<file path="config.mk">
export PLATFORM = asap7
export DESIGN_NAME = wb_dcache_victim_ctrl_flat
export DESIGN_NICKNAME = d
export VERILOG_FILES = /design/src/rtl/wb_dcache_victim_ctrl_if.sv /design/src/rtl/wb_dcache_victim_ctrl.sv /design/src/flat_wrapper.sv
export SDC_FILE = /design/constraint.sdc
export NUM_CORES = 1
export LEC_CHECK = 0
export ABC_AREA = 0
export BUFFER_PORTS_ARGS = -buffer_cell BUFx2_ASAP7_75t_R
export CAP_MARGIN = 20
export CORE_MARGIN = 2.5
export CORE_UTILIZATION = 40
export CORNER = WC
export CTS_BUF_LIST = BUFx2_ASAP7_75t_R BUFx4_ASAP7_75t_R BUFx8_ASAP7_75t_R
export DETAILED_ROUTE_END_ITERATION = 8
export PLACE_DENSITY = 0.69
export REMOVE_ABC_BUFFERS = 1
export SYNTH_ARGS = -nofsm -noshare
export SYNTH_HDL_FRONTEND = slang
export SYNTH_SLANG_ARGS = --single-unit
</file>
<file path="constraint.sdc">
# times in ps, capacitances in fF
create_clock -name clk -period 604 [get_ports clk]
set_input_delay 120.8 -clock clk [delete_from_list [all_inputs] [get_ports clk]]
set_output_delay 120.8 -clock clk [all_outputs]
set_load 1 [all_outputs]
</file>
<file path="src/rtl/wb_dcache_victim_ctrl_if.sv">
`default_nettype none
//------------------------------------------------------------------------------
// wb_dcache_victim_ctrl_if -- LSU/MMU, memory and datapath control bundle. Rev 1.0
//------------------------------------------------------------------------------
interface wb_dcache_victim_ctrl_if #(
  parameter int IDX_BITS = 7
);
  logic                lsummu2dcache_req_i;
  logic                lsummu2dcache_wr_i;
  logic                dcache_flush_i;
  logic                cache_hit_i;
  logic                cache_evict_req_i;
  logic                dcache_valid_i;
  logic                victim_hit_i;
  logic                mem2dcache_ack_i;
  logic                dcache2lsummu_ack_o;
  logic                dcache_flush_ack_o;
  logic                dcache2mem_req_o;
  logic                dcache2mem_wr_o;
  logic                dcache_req_o;
  logic                cache_wr_o;
  logic                cache_line_wr_o;
  logic                cache_line_clean_o;
  logic                cache_wrb_req_o;
  logic                write_to_victim_o;
  logic                write_from_victim_o;
  logic                lsu_victim_mux_sel_o;
  logic [IDX_BITS-1:0] evict_index_o;

  modport slave (
    input  lsummu2dcache_req_i, lsummu2dcache_wr_i, dcache_flush_i, cache_hit_i,
           cache_evict_req_i, dcache_valid_i, victim_hit_i, mem2dcache_ack_i,
    output dcache2lsummu_ack_o, dcache_flush_ack_o, dcache2mem_req_o, dcache2mem_wr_o,
           dcache_req_o, cache_wr_o, cache_line_wr_o, cache_line_clean_o, cache_wrb_req_o,
           write_to_victim_o, write_from_victim_o, lsu_victim_mux_sel_o, evict_index_o
  );

  modport master (
    output lsummu2dcache_req_i, lsummu2dcache_wr_i, dcache_flush_i, cache_hit_i,
           cache_evict_req_i, dcache_valid_i, victim_hit_i, mem2dcache_ack_i,
    input  dcache2lsummu_ack_o, dcache_flush_ack_o, dcache2mem_req_o, dcache2mem_wr_o,
           dcache_req_o, cache_wr_o, cache_line_wr_o, cache_line_clean_o, cache_wrb_req_o,
           write_to_victim_o, write_from_victim_o, lsu_victim_mux_sel_o, evict_index_o
  );
endinterface
`default_nettype wire

</file>
<file path="src/rtl/wb_dcache_victim_ctrl.sv">
`default_nettype none
//------------------------------------------------------------------------------
// wb_dcache_victim_ctrl -- write-back dcache miss/victim/flush control FSM. Rev 1.0
//------------------------------------------------------------------------------
module wb_dcache_victim_ctrl #(
  parameter int IDX_BITS = 7
) (
  input logic                    clk,
  input logic                    rst,
  wb_dcache_victim_ctrl_if.slave bus
);
  localparam logic [3:0] c_idle        = 4'd0;
  localparam logic [3:0] c_lookup      = 4'd1;
  localparam logic [3:0] c_wrback      = 4'd2;
  localparam logic [3:0] c_vstore      = 4'd3;
  localparam logic [3:0] c_allocate    = 4'd4;
  localparam logic [3:0] c_vfill       = 4'd5;
  localparam logic [3:0] c_replay      = 4'd6;
  localparam logic [3:0] c_flush_rd    = 4'd7;
  localparam logic [3:0] c_flush_chk   = 4'd8;
  localparam logic [3:0] c_flush_wb    = 4'd9;
  localparam logic [3:0] c_flush_clean = 4'd10;
  localparam logic [3:0] c_flush_done  = 4'd11;
  localparam logic [IDX_BITS-1:0] c_idx_max = '1;

  logic [3:0]          r_state;
  logic [3:0]          w_state_nxt;
  logic                r_wr;
  logic                r_vhit;
  logic                r_vclean;
  logic [IDX_BITS-1:0] r_idx;
  logic                w_line_done;
  logic                w_accept;
  logic                w_miss;
  logic                w_lsu_ack, w_flush_ack, w_mem_req, w_mem_wr, w_dreq, w_cwr;
  logic                w_line_wr, w_clean, w_wrb, w_to_v, w_from_v, w_mux;

  assign w_accept = (r_state == c_idle) && !bus.dcache_flush_i && bus.lsummu2dcache_req_i;
  assign w_miss   = (r_state == c_lookup) && !bus.cache_hit_i;

  always_ff @(posedge clk or posedge rst) begin
    if (rst) begin
      r_state  <= c_idle;
      r_wr     <= 1'b0;
      r_vhit   <= 1'b0;
      r_vclean <= 1'b0;
      r_idx    <= '0;
    end else begin
      r_state <= w_state_nxt;
      if (w_accept) begin
        r_wr     <= bus.lsummu2dcache_wr_i;
        r_vhit   <= 1'b0;
        r_vclean <= 1'b0;
      end
      // Victim hit and "valid and clean" are remembered for the states after the write-back
      if (w_miss) begin
        r_vhit   <= bus.victim_hit_i;
        r_vclean <= bus.dcache_valid_i && !bus.cache_evict_req_i;
      end
      if (w_line_done && (r_idx != c_idx_max)) r_idx <= r_idx + 1'b1;
      if (r_state == c_flush_done)             r_idx <= '0;
    end
  end

  always_comb begin
    w_state_nxt = r_state;
    w_line_done = 1'b0;
    w_lsu_ack   = 1'b0;
    w_flush_ack = 1'b0;
    w_mem_req   = 1'b0;
    w_mem_wr    = 1'b0;
    w_dreq      = 1'b0;
    w_cwr       = 1'b0;
    w_line_wr   = 1'b0;
    w_clean     = 1'b0;
    w_wrb       = 1'b0;
    w_to_v      = 1'b0;
    w_from_v    = 1'b0;
    w_mux       = 1'b0;
    case (r_state)
      c_idle: begin
        if (bus.dcache_flush_i) begin
          w_state_nxt = c_flush_rd;
        end else if (bus.lsummu2dcache_req_i) begin
          w_dreq      = 1'b1;
          w_state_nxt = c_lookup;
        end
      end
      c_lookup: begin
        if (bus.cache_hit_i) begin
          w_cwr       = r_wr;
          w_lsu_ack   = 1'b1;
          w_state_nxt = c_idle;
        end else if (bus.dcache_valid_i && bus.cache_evict_req_i) begin
          w_state_nxt = c_wrback;
        end else if (bus.victim_hit_i) begin
          w_state_nxt = c_vfill;
        end else if (bus.dcache_valid_i) begin
          w_state_nxt = c_vstore;
        end else begin
          w_state_nxt = c_allocate;
        end
      end
      c_wrback: begin
        w_mem_req = 1'b1;
        w_mem_wr  = 1'b1;
        w_wrb     = 1'b1;
        if (bus.mem2dcache_ack_i) w_state_nxt = r_vhit ? c_vfill : c_allocate;
      end
      c_vstore: begin
        w_to_v      = 1'b1;
        w_state_nxt = c_allocate;
      end
      c_allocate: begin
        w_mem_req = 1'b1;
        if (bus.mem2dcache_ack_i) begin
          w_line_wr   = 1'b1;
          w_state_nxt = c_replay;
        end
      end
      c_vfill: begin
        w_from_v    = 1'b1;
        w_mux       = 1'b1;
        w_to_v      = r_vclean;
        w_state_nxt = c_replay;
      end
      c_replay: begin
        w_dreq      = 1'b1;
        w_state_nxt = c_lookup;
      end
      c_flush_rd: begin
        w_dreq      = 1'b1;
        w_state_nxt = c_flush_chk;
      end
      c_flush_chk: begin
        if (bus.dcache_valid_i && bus.cache_evict_req_i) begin
          w_state_nxt = c_flush_wb;
        end else begin
          w_line_done = 1'b1;
          w_state_nxt = (r_idx == c_idx_max) ? c_flush_done : c_flush_rd;
        end
      end
      c_flush_wb: begin
        w_mem_req = 1'b1;
        w_mem_wr  = 1'b1;
        w_wrb     = 1'b1;
        if (bus.mem2dcache_ack_i) w_state_nxt = c_flush_clean;
      end
      c_flush_clean: begin
        w_clean     = 1'b1;
        w_line_done = 1'b1;
        w_state_nxt = (r_idx == c_idx_max) ? c_flush_done : c_flush_rd;
      end
      c_flush_done: begin
        w_flush_ack = 1'b1;
        w_state_nxt = c_idle;
      end
      default: w_state_nxt = c_idle;
    endcase
  end

  // Reset silences the Mealy outputs too, since IDLE still decodes the live request input
  assign bus.dcache2lsummu_ack_o  = w_lsu_ack   && !rst;
  assign bus.dcache_flush_ack_o   = w_flush_ack && !rst;
  assign bus.dcache2mem_req_o     = w_mem_req   && !rst;
  assign bus.dcache2mem_wr_o      = w_mem_wr    && !rst;
  assign bus.dcache_req_o         = w_dreq      && !rst;
  assign bus.cache_wr_o           = w_cwr       && !rst;
  assign bus.cache_line_wr_o      = w_line_wr   && !rst;
  assign bus.cache_line_clean_o   = w_clean     && !rst;
  assign bus.cache_wrb_req_o      = w_wrb       && !rst;
  assign bus.write_to_victim_o    = w_to_v      && !rst;
  assign bus.write_from_victim_o  = w_from_v    && !rst;
  assign bus.lsu_victim_mux_sel_o = w_mux       && !rst;
  assign bus.evict_index_o        = r_idx;
endmodule
`default_nettype wire

</file>
<file path="src/flat_wrapper.sv">
// flat-port wrapper written by rule: the top's interface ports become plain ports
module wb_dcache_victim_ctrl_flat 
#(
  parameter int IDX_BITS = 7
)
  (clk, rst, bus_lsummu2dcache_req_i, bus_lsummu2dcache_wr_i, bus_dcache_flush_i, bus_cache_hit_i, bus_cache_evict_req_i, bus_dcache_valid_i, bus_victim_hit_i, bus_mem2dcache_ack_i, bus_dcache2lsummu_ack_o, bus_dcache_flush_ack_o, bus_dcache2mem_req_o, bus_dcache2mem_wr_o, bus_dcache_req_o, bus_cache_wr_o, bus_cache_line_wr_o, bus_cache_line_clean_o, bus_cache_wrb_req_o, bus_write_to_victim_o, bus_write_from_victim_o, bus_lsu_victim_mux_sel_o, bus_evict_index_o);
  wb_dcache_victim_ctrl_if #(.IDX_BITS(IDX_BITS)) bus_i ();
  input logic clk;
  input logic rst;
  input wire logic [$bits(bus_i.lsummu2dcache_req_i)-1:0] bus_lsummu2dcache_req_i;
  input wire logic [$bits(bus_i.lsummu2dcache_wr_i)-1:0] bus_lsummu2dcache_wr_i;
  input wire logic [$bits(bus_i.dcache_flush_i)-1:0] bus_dcache_flush_i;
  input wire logic [$bits(bus_i.cache_hit_i)-1:0] bus_cache_hit_i;
  input wire logic [$bits(bus_i.cache_evict_req_i)-1:0] bus_cache_evict_req_i;
  input wire logic [$bits(bus_i.dcache_valid_i)-1:0] bus_dcache_valid_i;
  input wire logic [$bits(bus_i.victim_hit_i)-1:0] bus_victim_hit_i;
  input wire logic [$bits(bus_i.mem2dcache_ack_i)-1:0] bus_mem2dcache_ack_i;
  output wire logic [$bits(bus_i.dcache2lsummu_ack_o)-1:0] bus_dcache2lsummu_ack_o;
  output wire logic [$bits(bus_i.dcache_flush_ack_o)-1:0] bus_dcache_flush_ack_o;
  output wire logic [$bits(bus_i.dcache2mem_req_o)-1:0] bus_dcache2mem_req_o;
  output wire logic [$bits(bus_i.dcache2mem_wr_o)-1:0] bus_dcache2mem_wr_o;
  output wire logic [$bits(bus_i.dcache_req_o)-1:0] bus_dcache_req_o;
  output wire logic [$bits(bus_i.cache_wr_o)-1:0] bus_cache_wr_o;
  output wire logic [$bits(bus_i.cache_line_wr_o)-1:0] bus_cache_line_wr_o;
  output wire logic [$bits(bus_i.cache_line_clean_o)-1:0] bus_cache_line_clean_o;
  output wire logic [$bits(bus_i.cache_wrb_req_o)-1:0] bus_cache_wrb_req_o;
  output wire logic [$bits(bus_i.write_to_victim_o)-1:0] bus_write_to_victim_o;
  output wire logic [$bits(bus_i.write_from_victim_o)-1:0] bus_write_from_victim_o;
  output wire logic [$bits(bus_i.lsu_victim_mux_sel_o)-1:0] bus_lsu_victim_mux_sel_o;
  output wire logic [$bits(bus_i.evict_index_o)-1:0] bus_evict_index_o;
  assign bus_i.lsummu2dcache_req_i = bus_lsummu2dcache_req_i;
  assign bus_i.lsummu2dcache_wr_i = bus_lsummu2dcache_wr_i;
  assign bus_i.dcache_flush_i = bus_dcache_flush_i;
  assign bus_i.cache_hit_i = bus_cache_hit_i;
  assign bus_i.cache_evict_req_i = bus_cache_evict_req_i;
  assign bus_i.dcache_valid_i = bus_dcache_valid_i;
  assign bus_i.victim_hit_i = bus_victim_hit_i;
  assign bus_i.mem2dcache_ack_i = bus_mem2dcache_ack_i;
  assign bus_dcache2lsummu_ack_o = bus_i.dcache2lsummu_ack_o;
  assign bus_dcache_flush_ack_o = bus_i.dcache_flush_ack_o;
  assign bus_dcache2mem_req_o = bus_i.dcache2mem_req_o;
  assign bus_dcache2mem_wr_o = bus_i.dcache2mem_wr_o;
  assign bus_dcache_req_o = bus_i.dcache_req_o;
  assign bus_cache_wr_o = bus_i.cache_wr_o;
  assign bus_cache_line_wr_o = bus_i.cache_line_wr_o;
  assign bus_cache_line_clean_o = bus_i.cache_line_clean_o;
  assign bus_cache_wrb_req_o = bus_i.cache_wrb_req_o;
  assign bus_write_to_victim_o = bus_i.write_to_victim_o;
  assign bus_write_from_victim_o = bus_i.write_from_victim_o;
  assign bus_lsu_victim_mux_sel_o = bus_i.lsu_victim_mux_sel_o;
  assign bus_evict_index_o = bus_i.evict_index_o;
  wb_dcache_victim_ctrl #(.IDX_BITS(IDX_BITS)) u_core (.clk(clk), .rst(rst), .bus(bus_i));
endmodule
</file>
<file path="asap7_excerpts/config.mk">
# Excerpt of asap7/config.mk
# The design's config.mk overrides what is set with ?=.
export DONT_USE_CELLS          = *x1p*_ASAP7* *xp*_ASAP7*
export DONT_USE_CELLS          += SDF* ICG*
export PLACE_DENSITY ?= 0.60
export MIN_ROUTING_LAYER       ?= M2
export MIN_CLK_ROUTING_LAYER   ?= M4
export MAX_ROUTING_LAYER       ?= M7
</file>
<file path="asap7_excerpts/tech.lef">
# Excerpt of asap7/lef/asap7_tech_1x_201209.lef
LAYER M2
  TYPE ROUTING ;
  DIRECTION HORIZONTAL ;
  WIDTH 0.018 ;
  PITCH 0.045 0.036 ;
END M2
LAYER M3
  TYPE ROUTING ;
  DIRECTION VERTICAL ;
  PITCH 0.036 ;
  WIDTH 0.018 ;
END M3
LAYER M4
  TYPE ROUTING ;
  DIRECTION HORIZONTAL ;
  PITCH 0.048 ;
  WIDTH 0.024 ;
END M4
LAYER M5
  TYPE ROUTING ;
  DIRECTION VERTICAL ;
  PITCH 0.048 ;
  WIDTH 0.024 ;
END M5
LAYER M6
  TYPE ROUTING ;
  DIRECTION HORIZONTAL ;
  PITCH 0.064 ;
  WIDTH 0.032 ;
END M6
LAYER M7
  TYPE ROUTING ;
  DIRECTION VERTICAL ;
  PITCH 0.064 ;
  WIDTH 0.032 ;
  TYPE ROUTING ;
  DIRECTION VERTICAL ;
END M7
# Excerpt of asap7/lef/asap7sc7p5t_28_R_1x_220121a.lef
SITE asap7sc7p5t
  CLASS CORE ;
  SIZE 0.054 BY 0.270 ;
END asap7sc7p5t
</file>
<file path="asap7_excerpts/setRC.tcl">
# Excerpt of asap7/setRC.tcl
# Resistance in kohm and capacitance in fF, per um of wire. Final timing uses extracted values instead.
set_layer_rc -layer M2 -resistance 4.62311E-02 -capacitance 1.84542E-01
set_layer_rc -layer M3 -resistance 3.63251E-02 -capacitance 1.53955E-01
set_layer_rc -layer M4 -resistance 2.03083E-02 -capacitance 1.89434E-01
set_layer_rc -layer M5 -resistance 1.93005E-02 -capacitance 1.71593E-01
set_layer_rc -layer M6 -resistance 1.18619E-02 -capacitance 1.76146E-01
set_layer_rc -layer M7 -resistance 1.25311E-02 -capacitance 1.47030E-01
set_wire_rc -signal -resistance 3.23151E-02 -capacitance 1.73323E-01
set_wire_rc -clock -resistance 5.13971E-02 -capacitance 1.44549E-01
</file>
<file path="asap7_excerpts/cells.lib">
/* Excerpt of the cell library that the flow read, with its values unchanged. Cells: for some kinds
   of gate, the type with the most total area after synthesis (run 1). Some cells of the worst setup
   path after synthesis (run 1) are included. Delay tables are given for some arcs of that path, cut
   to the rows and columns near its slews and loads. The other tables are samples, cut to their
   first index points. Units and nominal conditions, the same in each file, are given once. Other
   cells, attributes and tables are omitted. */
/* asap7/lib/NLDM/asap7sc7p5t_AO_RVT_SS_nldm_211120.lib.gz */
library (asap7sc7p5t_AO_RVT_SS_nldm_211120) {
  delay_model : table_lookup;
  capacitive_load_unit (1,ff);
  leakage_power_unit : "1pW";
  time_unit : "1ps";
  voltage_unit : "1V";
  nom_temperature : 100;
  nom_voltage : 0.63;
  operating_conditions (PVT_0P63V_100C) {
    process : 1;
    temperature : 100;
    voltage : 0.63;
  }
  cell (AO21x1_ASAP7_75t_R) {
    area : 0.08748;
    leakage_power () {
      value : 1595.57;
    }
    pin (Y) {
      direction : output;
      function : "(A1 * A2) + (B)";
      max_capacitance : 46.08;
    }
    pin (A1) {
      direction : input;
      capacitance : 0.514506;
    }
    pin (A2) {
      direction : input;
      capacitance : 0.528252;
    }
    pin (B) {
      direction : input;
      capacitance : 0.529141;
    }
  }
}
/* asap7/lib/NLDM/asap7sc7p5t_INVBUF_RVT_SS_nldm_220122.lib.gz */
library (asap7sc7p5t_INVBUF_RVT_SS_nldm_211120) {
  lu_table_template (delay_template_7x7_x1) {
    variable_1 : input_net_transition;
    variable_2 : total_output_net_capacitance;
  }
  cell (BUFx2_ASAP7_75t_R) {
    area : 0.0729;
    pin (Y) {
      direction : output;
      function : "A";
      max_capacitance : 92.16;
      timing () {
        related_pin : "A";
        timing_sense : positive_unate;
        timing_type : combinational;
        cell_rise (delay_template_7x7_x1) {
          index_1 ("20, 40");
          index_2 ("1.44, 2.88");
          values ( \
            "29.897, 35.1704", \
            "36.702, 41.9959" \
          );
        }
        cell_fall (delay_template_7x7_x1) {
          index_1 ("5, 10");
          index_2 ("1.44, 2.88, 5.76");
          values ( \
            "27.6902, 32.3373, 40.2369", \
            "29.3422, 33.9744, 41.8852" \
          );
        }
      }
    }
    pin (A) {
      direction : input;
      capacitance : 0.5065;
    }
  }
  cell (INVx1_ASAP7_75t_R) {
    area : 0.04374;
    leakage_power () {
      value : 707.158;
    }
    pin (Y) {
      direction : output;
      function : "!A";
      max_capacitance : 46.08;
      timing () {
        related_pin : "A";
        timing_sense : negative_unate;
        timing_type : combinational;
        cell_rise (delay_template_7x7_x1) {
          index_1 ("10, 20, 40, 80");
          index_2 ("2.88, 5.76, 11.52");
          values ( \
            "25.6911, 44.1006, 80.8881", \
            "29.3156, 47.7034, 84.4857", \
            "36.9058, 55.3468, 92.0173", \
            "49.924, 70.5385, 107.323" \
          );
        }
      }
    }
    pin (A) {
      direction : input;
      capacitance : 0.578766;
    }
  }
}
/* asap7/lib/NLDM/asap7sc7p5t_OA_RVT_SS_nldm_211120.lib.gz */
library (asap7sc7p5t_OA_RVT_SS_nldm_211120) {
  cell (OA21x2_ASAP7_75t_R) {
    area : 0.10206;
    leakage_power () {
      value : 2495.68;
    }
    pin (Y) {
      direction : output;
      function : "(A1 * B) + (A2 * B)";
      max_capacitance : 92.16;
    }
    pin (A1) {
      direction : input;
      capacitance : 0.513005;
    }
    pin (A2) {
      direction : input;
      capacitance : 0.542924;
    }
    pin (B) {
      direction : input;
      capacitance : 0.531608;
    }
  }
}
/* asap7/lib/NLDM/asap7sc7p5t_SEQ_RVT_SS_nldm_220123.lib */
library (asap7sc7p5t_SEQ_RVT_SS_nldm_220123) {
  power_lut_template (passive_power_template_7x1) {
    variable_1 : input_transition_time;
  }
  cell (DFFASRHQNx1_ASAP7_75t_R) {
    area : 0.37908;
    leakage_power () {
      value : 4004.39;
    }
    pin (QN) {
      direction : output;
      function : "IQN";
      max_capacitance : 46.08;
    }
    pin (CLK) {
      direction : input;
      capacitance : 0.433982;
      internal_power () {
        when : "(!D * !RESETN * !SETN * !QN)";
        rise_power (passive_power_template_7x1) {
          index_1 ("5, 10");
          values ( \
            "0.212268, 0.210696" \
          );
        }
      }
    }
    pin (D) {
      direction : input;
      capacitance : 0.527811;
    }
    pin (RESETN) {
      direction : input;
      capacitance : 0.704025;
    }
    pin (SETN) {
      direction : input;
      capacitance : 1.02641;
    }
    ff (IQN,IQNN) {
      clear : "!SETN";
      clocked_on : "CLK";
      next_state : "!D";
      preset : "!RESETN";
    }
  }
}
/* asap7/lib/NLDM/asap7sc7p5t_SIMPLE_RVT_SS_nldm_211120.lib.gz */
library (asap7sc7p5t_SIMPLE_RVT_SS_nldm_211120) {
  lu_table_template (delay_template_7x7_x1) {
    variable_1 : input_net_transition;
    variable_2 : total_output_net_capacitance;
  }
  power_lut_template (power_template_7x7_x1) {
    variable_1 : input_transition_time;
    variable_2 : total_output_net_capacitance;
  }
  cell (AND3x1_ASAP7_75t_R) {
    area : 0.08748;
    leakage_power () {
      value : 1507.8;
    }
    pin (Y) {
      direction : output;
      function : "(A * B * C)";
      max_capacitance : 46.08;
      timing () {
        related_pin : "C";
        timing_sense : positive_unate;
        timing_type : combinational;
        cell_rise (delay_template_7x7_x1) {
          index_1 ("10, 20, 40, 80, 160, 320");
          index_2 ("0.72, 1.44, 2.88");
          values ( \
            "35.3801, 41.2775, 51.5243", \
            "37.4584, 43.3285, 53.571", \
            "41.2338, 47.1267, 57.3482", \
            "47.3412, 53.3992, 63.8947", \
            "56.6691, 63.0106, 73.7099", \
            "70.0145, 76.8904, 88.2058" \
          );
        }
      }
      internal_power () {
        related_pin : "C";
        rise_power (power_template_7x7_x1) {
          index_1 ("5, 10");
          index_2 ("0.72, 1.44");
          values ( \
            "0.080771, 0.0837725", \
            "0.0788434, 0.0817782" \
          );
        }
      }
    }
    pin (A) {
      direction : input;
      capacitance : 0.548668;
    }
    pin (B) {
      direction : input;
      capacitance : 0.511133;
    }
    pin (C) {
      direction : input;
      capacitance : 0.510343;
    }
  }
}
</file>
# Use of the excerpt's cells after synthesis (run 1)
# synth_cell_usage
cell,count,total_area_um2
DFFASRHQNx1,14,5.307
AND3x1,11,0.962
INVx1,21,0.919
OA21x2,7,0.714
AO21x1,7,0.612
BUFx2,7,0.510
types not in the excerpt (24),65,7.100
total,132,16.125

# Slew, load and delay along the worst setup path after synthesis (run 1)
# OpenSTA, ideal clock, no wires.
# synth_path_start
path_kind,input port to output port
input_arrival_ps,120.8
# synth_path_arcs
cell,arc,edges,input_transition_ps,fanout,load_cap_fF,cell_delay_ps,t_out_ps
BUFx2,A to Y,fall to fall,0.0,5,4.48,35.1,155.9
INVx1,A to Y,fall to rise,29.4,17,11.25,86.3,242.2
AND3x1,C to Y,rise to rise,162.6,2,1.04,59.7,301.9
AND3x1,C to Y,rise to rise,27.6,2,1.51,45.2,347.1
BUFx2,A to Y,rise to rise,31.0,1,1.00,32.0,379.1
# synth_capture
arrival_time_ps,379.1
required_time_ps,483.2
path_slack_ps,104.1

==> flow_metrics.env, run 1 <==
export IMPL_grt_pass1_wl_um=576
export IMPL_p_comb_share_pct=55.7
export IMPL_syn_area_um2=16.1
export IMPL_cp_start_kind="flip-flop"
export IMPL_synth_cell_types=30
export IMPL_drc_errors=0
export IMPL_fill_cells=209
export IMPL_synth_top_area_share_pct=32.9
export IMPL_vias=1361
export IMPL_crit_chain="INVx1 > OR3x1 > AND3x1 > NOR2x1 > BUFx2"
export IMPL_insertion_delay_ps=64
export IMPL_p_leak_nw=211
export IMPL_via_per_inst=6.39
export IMPL_cts_resized=0
export IMPL_postCtsSetupRepairBufs=0
export IMPL_die_area_um2=129
export IMPL_ant_nets=0
export IMPL_die_w_um=11.3
export IMPL_firstDrtPassIters=2
export IMPL_placed_cell_area_um2=19.2
export IMPL_start_util_pct=43.3
export IMPL_gp_congestion=0.459
export IMPL_design_area_um2=19.6
export IMPL_mostFrequentLayoutCells="BUFx2, INVx1, DFFASRHQNx1, TIEHIx1, AND3x1"
export IMPL_die_h_um=11.3
export IMPL_hpwlAfterDp_um=307
export IMPL_drv_cap=0
export IMPL_slew_viol_final=0
export IMPL_syn_inst=132
export IMPL_final_common_cell="BUFx2"
export IMPL_ys_ff_latch=14
export IMPL_final_hold_violation_count=0
export IMPL_worstPathRequired_ps=483
export IMPL_rows=22
export IMPL_ys_seq_area_share_pct=32.9
export IMPL_setup_viol_count_final=0
export IMPL_clock_skew_ps=5.53
export IMPL_finalNetCount=180
export IMPL_path_class="flip-flop to output pin"
export IMPL_hold_buffers=0
export IMPL_tightest_slew_ps=159
export IMPL_grt_overflow=0
export IMPL_vdd_drop_max_v=0.00199
export IMPL_drt_initial_drc_count=19
export IMPL_crit_path_max_incr_delay_ps=157
export IMPL_intPower_w=0.0000746
export IMPL_clock_sinks=14
export IMPL_synth_area_per_cell_um2=0.122
export IMPL_rsz0062_at_grt="false"
export IMPL_htreeDepth=1
export IMPL_hold_path_class="primary input to flip-flop"
export IMPL_period_share_pct=91.3
export IMPL_antenna_diode_count=0
export IMPL_coreArea_um2=37.2
export IMPL_power_frac_clock_pct=12.2
export IMPL_swShare_pct=41.7
export IMPL_grt_max_degree=15
export IMPL_area_growth_pct=21.3
export IMPL_ys_warnings_count=1
export IMPL_crit_fanout=14
export IMPL_port_buffers=28
export IMPL_clock_path_buffers=2
export IMPL_period_needed_ps=551
export IMPL_drive_above_1_share_pct=33.1
export IMPL_arrival_ps=431
export IMPL_drt_total_wl_um=371
export IMPL_status="finished clean"
export IMPL_maxSlewHeadroom_pct=50.3
export IMPL_cts_tree="done"
export IMPL_io_pin_count=29
export IMPL_ys_top_cells_by_area="DFFASRHQNx1, AND3x1, INVx1"
export IMPL_grt_pass1_vias=1200
export IMPL_synth_area_leader_cell="DFFASRHQNx1"
export IMPL_gr_usage_all_layers_pct=3.51
export IMPL_instances_no_fill=213
export IMPL_timing_fmax_mhz=1810
export IMPL_min_delay_path_depth=2
export IMPL_dp_cells=209
export IMPL_cpMaxStageDelayCell="DFFASRHQNx1"
export IMPL_numCtsBuffers=3
export IMPL_cts_root_buf="BUFx2"
export IMPL_post_drt_wl_per_cell_um=1.74
export IMPL_cts_reportedPaths_clkPinSlew_ps=43
export IMPL_tns_ps=0
export IMPL_r2r_cells=6
export IMPL_power_density_mw_per_mm2=6550
export IMPL_switchingPower_w=0.0000534
export IMPL_critPathCaptureType="output pin"
export IMPL_seqPwrFrac_pct=32.1
[flip-flops by register name, summed over array words and instances (netlist names)]
| name | cells |
|---|---|
| u_core.bus.evict_index_o | 7 |
| u_core.r_vclean | 1 |
| u_core.r_wr | 1 |
| u_core.r_vhit | 1 |
| u_core.r_state | 4 |
[worst paths after layout]
kind | from | to | slack (ps)
min reg2reg | u_core.r_wr$_DFFE_PP0P_ | u_core.r_wr$_DFFE_PP0P_ | 103
max in group asynchronous | rst | u_core.r_vhit$_DFFE_PP0P_ | 399
max | u_core.r_state[3]$_DFFE_PP0P_ | bus_dcache2mem_req_o | 53
min | bus_lsummu2dcache_wr_i | u_core.r_wr$_DFFE_PP0P_ | 85
min in group asynchronous | rst | u_core.r_state[0]$_DFFE_PP0P_ | 89
max reg2reg | u_core.r_state[1]$_DFFE_PP0P_ | u_core.bus.evict_index_o[3]$_DFFE_PP0P_ | 118
[cell usage after synthesis]
library cell  number
NOR3x1             1
OR2x4              1
AOI21x1            3
DFFASRHQNx1       14
INVx1             21
BUFx5              1
OA211x2            3
OR3x1              7
XNOR2x1            2
OR4x1              6
AND3x1            11
AO221x1            2
OR2x2              1
NAND2x1            7
TIEHIx1            1
AND2x2             5
AND5x1             2
AND4x1             2
AO21x1             7
OAI21x1            3
OA21x2             7
BUFx6f             3
XNOR2x2            1
AND2x4             1
NOR2x1             5
AO31x2             1
BUFx2              7
OR5x1              3
AO32x1             3
INVx2              1
[per-layer routing]
layer	vias to the layer above	routed length (µm)	GRT usage, %
M7	-	0	0
M5	0	29	1.76
M4	27	36	1.47
M2	713	117	6.75
M6	0	0	0
M3	110	187	7.12
M1	511	-	-
[final cells by class]
class | count | area (µm²) | area share, %
clock buffers | 4 | 0.394 | 2.01
inverters | 22 | 0.977 | 4.99
well taps | 44 | 1.28 | 6.56
multi-input cells | 84 | 8.73 | 44.6
flip-flops and latches | 14 | 5.31 | 27.1
tie cells | 14 | 0.612 | 3.13
repair buffers | 31 | 2.26 | 11.5
[worst max-delay path: cells and delay by family (launching register included)]
family / cells / cell delay (ps)
DFF: 1 / 157
buffers and inverters: 2 / 101
and+or+nand+nor: 3 / 107
[power groups by stage]
stage,clock network [W],logic (W),registers (W)
global placement,0,0.0000702,0.0000417
detailed placement,0,0.0000709,0.0000416
floorplan,0,0.0000538,0.0000420
global route,0.0000167,0.0000750,0.0000420
finish,0.0000157,0.0000713,0.0000412
CTS,0.0000159,0.0000712,0.0000410
[kinds of logic (layout without fill, tap and decap cells)]
family | count (synthesis) | count (layout) | synth area share [%]
simple gates | 52 | 52 | 30.8
buf+inv | 33 | 57 | 12.7
compound gates | 29 | 29 | 20.2
flops | 14 | 14 | 32.9
other cells | 1 | 14 | 0.271
xor+xnor | 3 | 3 | 3.16
[stage by stage]
| step | hold slack (ps) | worst slack (ps) | utilization, % | power, W |
|---|---|---|---|---|
| after floorplan | 100 | 155 | - | 0.0000958 |
| after CTS | 83.8 | 54.7 | 52.6 | 0.000128 |
| after global routing | 81.8 | 31.5 | 52.6 | 0.000134 |
| after detailed placement | 104 | 124 | 51.5 | 0.000113 |
| after global placement | 103 | 127 | 51.5 | 0.000112 |
| final | 84.5 | 52.5 | 52.6 | 0.000128 |
Power figures use the tool's default switching activity.
==> inputs of run 2 (changes only) <==
CORE_MARGIN = 1   (was 2.5)
REMOVE_ABC_BUFFERS = unset   (was 1)
==> flow_metrics.env, run 2 (synthesized netlist as in run 1, its figures left out) <==
export IMPL_clock_path_buffers=2
export IMPL_p_leak_nw=210
export IMPL_tns_ps=0
export IMPL_fill_cells=229
export IMPL_hold_buffers=0
export IMPL_rrSetupSlack_ps=114
export IMPL_power_w=0.000126
export IMPL_crit_path_max_incr_delay_ps=149
export IMPL_start_util_pct=41.1
export IMPL_vdd_drop_max_v=0.00170
export IMPL_area_growth_pct=21.3
export IMPL_final_common_cell="BUFx2"
export IMPL_arrival_ps=449
export IMPL_cp_start_kind="flip-flop"
export IMPL_port_buffers=28
export IMPL_path_class="flip-flop to output pin"
export IMPL_worstPathRequired_ps=483
export IMPL_maxUsedRoutingLayer="M5"
export IMPL_grt_overflow=0
export IMPL_seqCellArea_um2=5.31
export IMPL_gp_congestion=0.488
export IMPL_rr_endpoint="u_core.bus.evict_index_o[3]$_DFFE_PP0P_"
export IMPL_clock_sinks=14
export IMPL_r2r_start="u_core.r_state[2]$_DFFE_PP0P_"
export IMPL_setup_viol_count_final=0
export IMPL_maxSlewHeadroom_pct=51.5
export IMPL_post_drt_wl_per_cell_um=1.53
export IMPL_power_frac_clock_pct=12.0
export IMPL_wl_m3_um=153
export IMPL_rsz0062_at_grt="false"
export IMPL_drive_above_1_share_pct=32.7
export IMPL_via_per_inst=6.11
export IMPL_vias=1307
export IMPL_antenna_diode_count=0
export IMPL_swShare_pct=41.1
export IMPL_postCtsSetupRepairBufs=0
export IMPL_coreArea_um2=39.2
export IMPL_insertion_delay_ps=63
export IMPL_period_share_pct=94.4
export IMPL_hpwlAfterDp_um=265
export IMPL_hold_ws_ps=86.5
export IMPL_drc_errors=0
export IMPL_drv_cap=0
export IMPL_cts_resized=0
export IMPL_drt_total_wl_um=327
export IMPL_ant_nets=0
export IMPL_crit_chain="INVx1 > OR4x1 > NOR2x1 > BUFx2"
export IMPL_finalNetCount=179
export IMPL_crit_family="flip-flops"
export IMPL_cts_tree="done"
export IMPL_grt_pass1_wl_um=528
export IMPL_status="finished clean"
export IMPL_power_density_mw_per_mm2=6450
export IMPL_firstDrtPassIters=2
export IMPL_mostFrequentLayoutCells="BUFx2, INVx1, DFFASRHQNx1, TIEHIx1, AND3x1"
export IMPL_wl_m4_um=41
export IMPL_drt_initial_drc_count=21
export IMPL_io_pin_count=29
export IMPL_critPathCaptureType="output pin"
export IMPL_period_needed_ps=570
export IMPL_grt_max_degree=15
export IMPL_slew_viol_final=0
export IMPL_cpMaxStageDelayCell="DFFASRHQNx1"
export IMPL_intPower_w=0.0000741
export IMPL_switchingPower_w=0.0000518
export IMPL_die_w_um=8.35
export IMPL_die_area_um2=69.7
export IMPL_timing_fmax_mhz=1750
export IMPL_clock_skew_ps=5.86
export IMPL_crit_fanout=13
export IMPL_p_comb_share_pct=53.8
export IMPL_numCtsBuffers=3
export IMPL_grt_pass1_vias=1186
export IMPL_hold_path_class="primary input to async pin"
export IMPL_final_hold_violation_count=0
export IMPL_seqPwrFrac_pct=34.2
export IMPL_r2r_cells=5
export IMPL_tightest_slew_ps=155
export IMPL_crit_buf_inv=2
export IMPL_htreeDepth=1
export IMPL_largest_register_ffs=7
export IMPL_cts_root_buf="BUFx2"
export IMPL_gr_usage_all_layers_pct=5.98
export IMPL_wl_m2_um=120
export IMPL_rows=23
export IMPL_cts_reportedPaths_clkPinSlew_ps=38
export IMPL_die_h_um=8.35
export IMPL_multi_input_area_um2=8.73
run 2: per-stage QoR:
stage / setup slack (ps) / util, % / area (µm²) / std cells
after floorplan: 104 / - / 16.7 / 145
after global placement: 119 / 48.8 / 19.2 / 210
after detailed placement: 110 / 48.8 / 19.2 / 210
after CTS: 34.9 / 49.8 / 19.6 / 214
after global routing: 17.1 / 49.8 / 19.6 / 214
final: 33.9 / 49.8 / 19.6 / 214
run 2: layout make-up:
class	instances	share of cell area, %
Clock buffer	4	2.01
Multi-Input combinational cell	84	44.7
Inverter	22	5.00
Tie cell	14	3.13
Tap cell	46	6.86
Sequential cell	14	27.1
Timing Repair Buffer	30	11.2
run 2: worst max path at each step:
stage                                   end  depth (start not counted)                          start
global placement     bus_dcache_flush_ack_o                          4  u_core.r_state[2]$_DFFE_PP0P_
CTS                  bus_dcache_flush_ack_o                          4  u_core.r_state[2]$_DFFE_PP0P_
floorplan           bus_write_from_victim_o                          5                            rst
detailed placement   bus_dcache_flush_ack_o                          4  u_core.r_state[2]$_DFFE_PP0P_
finish               bus_dcache_flush_ack_o                          4  u_core.r_state[2]$_DFFE_PP0P_
global route         bus_dcache_flush_ack_o                          4  u_core.r_state[2]$_DFFE_PP0P_
run 2: routing by layer:
layer / global-route usage, % / up-vias
M1: - / 510
M2: 12.3 / 701
M3: 12.0 / 84
M4: 2.84 / 12
M5: 2.16 / 0
M6: 0 / 0
M7: 0 / -
run 2: power groups by stage:
stage	combinational [W]	sequential (W)	clock, W
2_1_floorplan	0.0000686	0.0000364	0
3_3_place_gp	0.0000671	0.0000429	0
3_5_place_dp	0.0000677	0.0000434	0
4_1_cts	0.0000680	0.0000428	0.0000155
5_1_grt	0.0000711	0.0000436	0.0000163
6_report	0.0000678	0.0000431	0.0000152
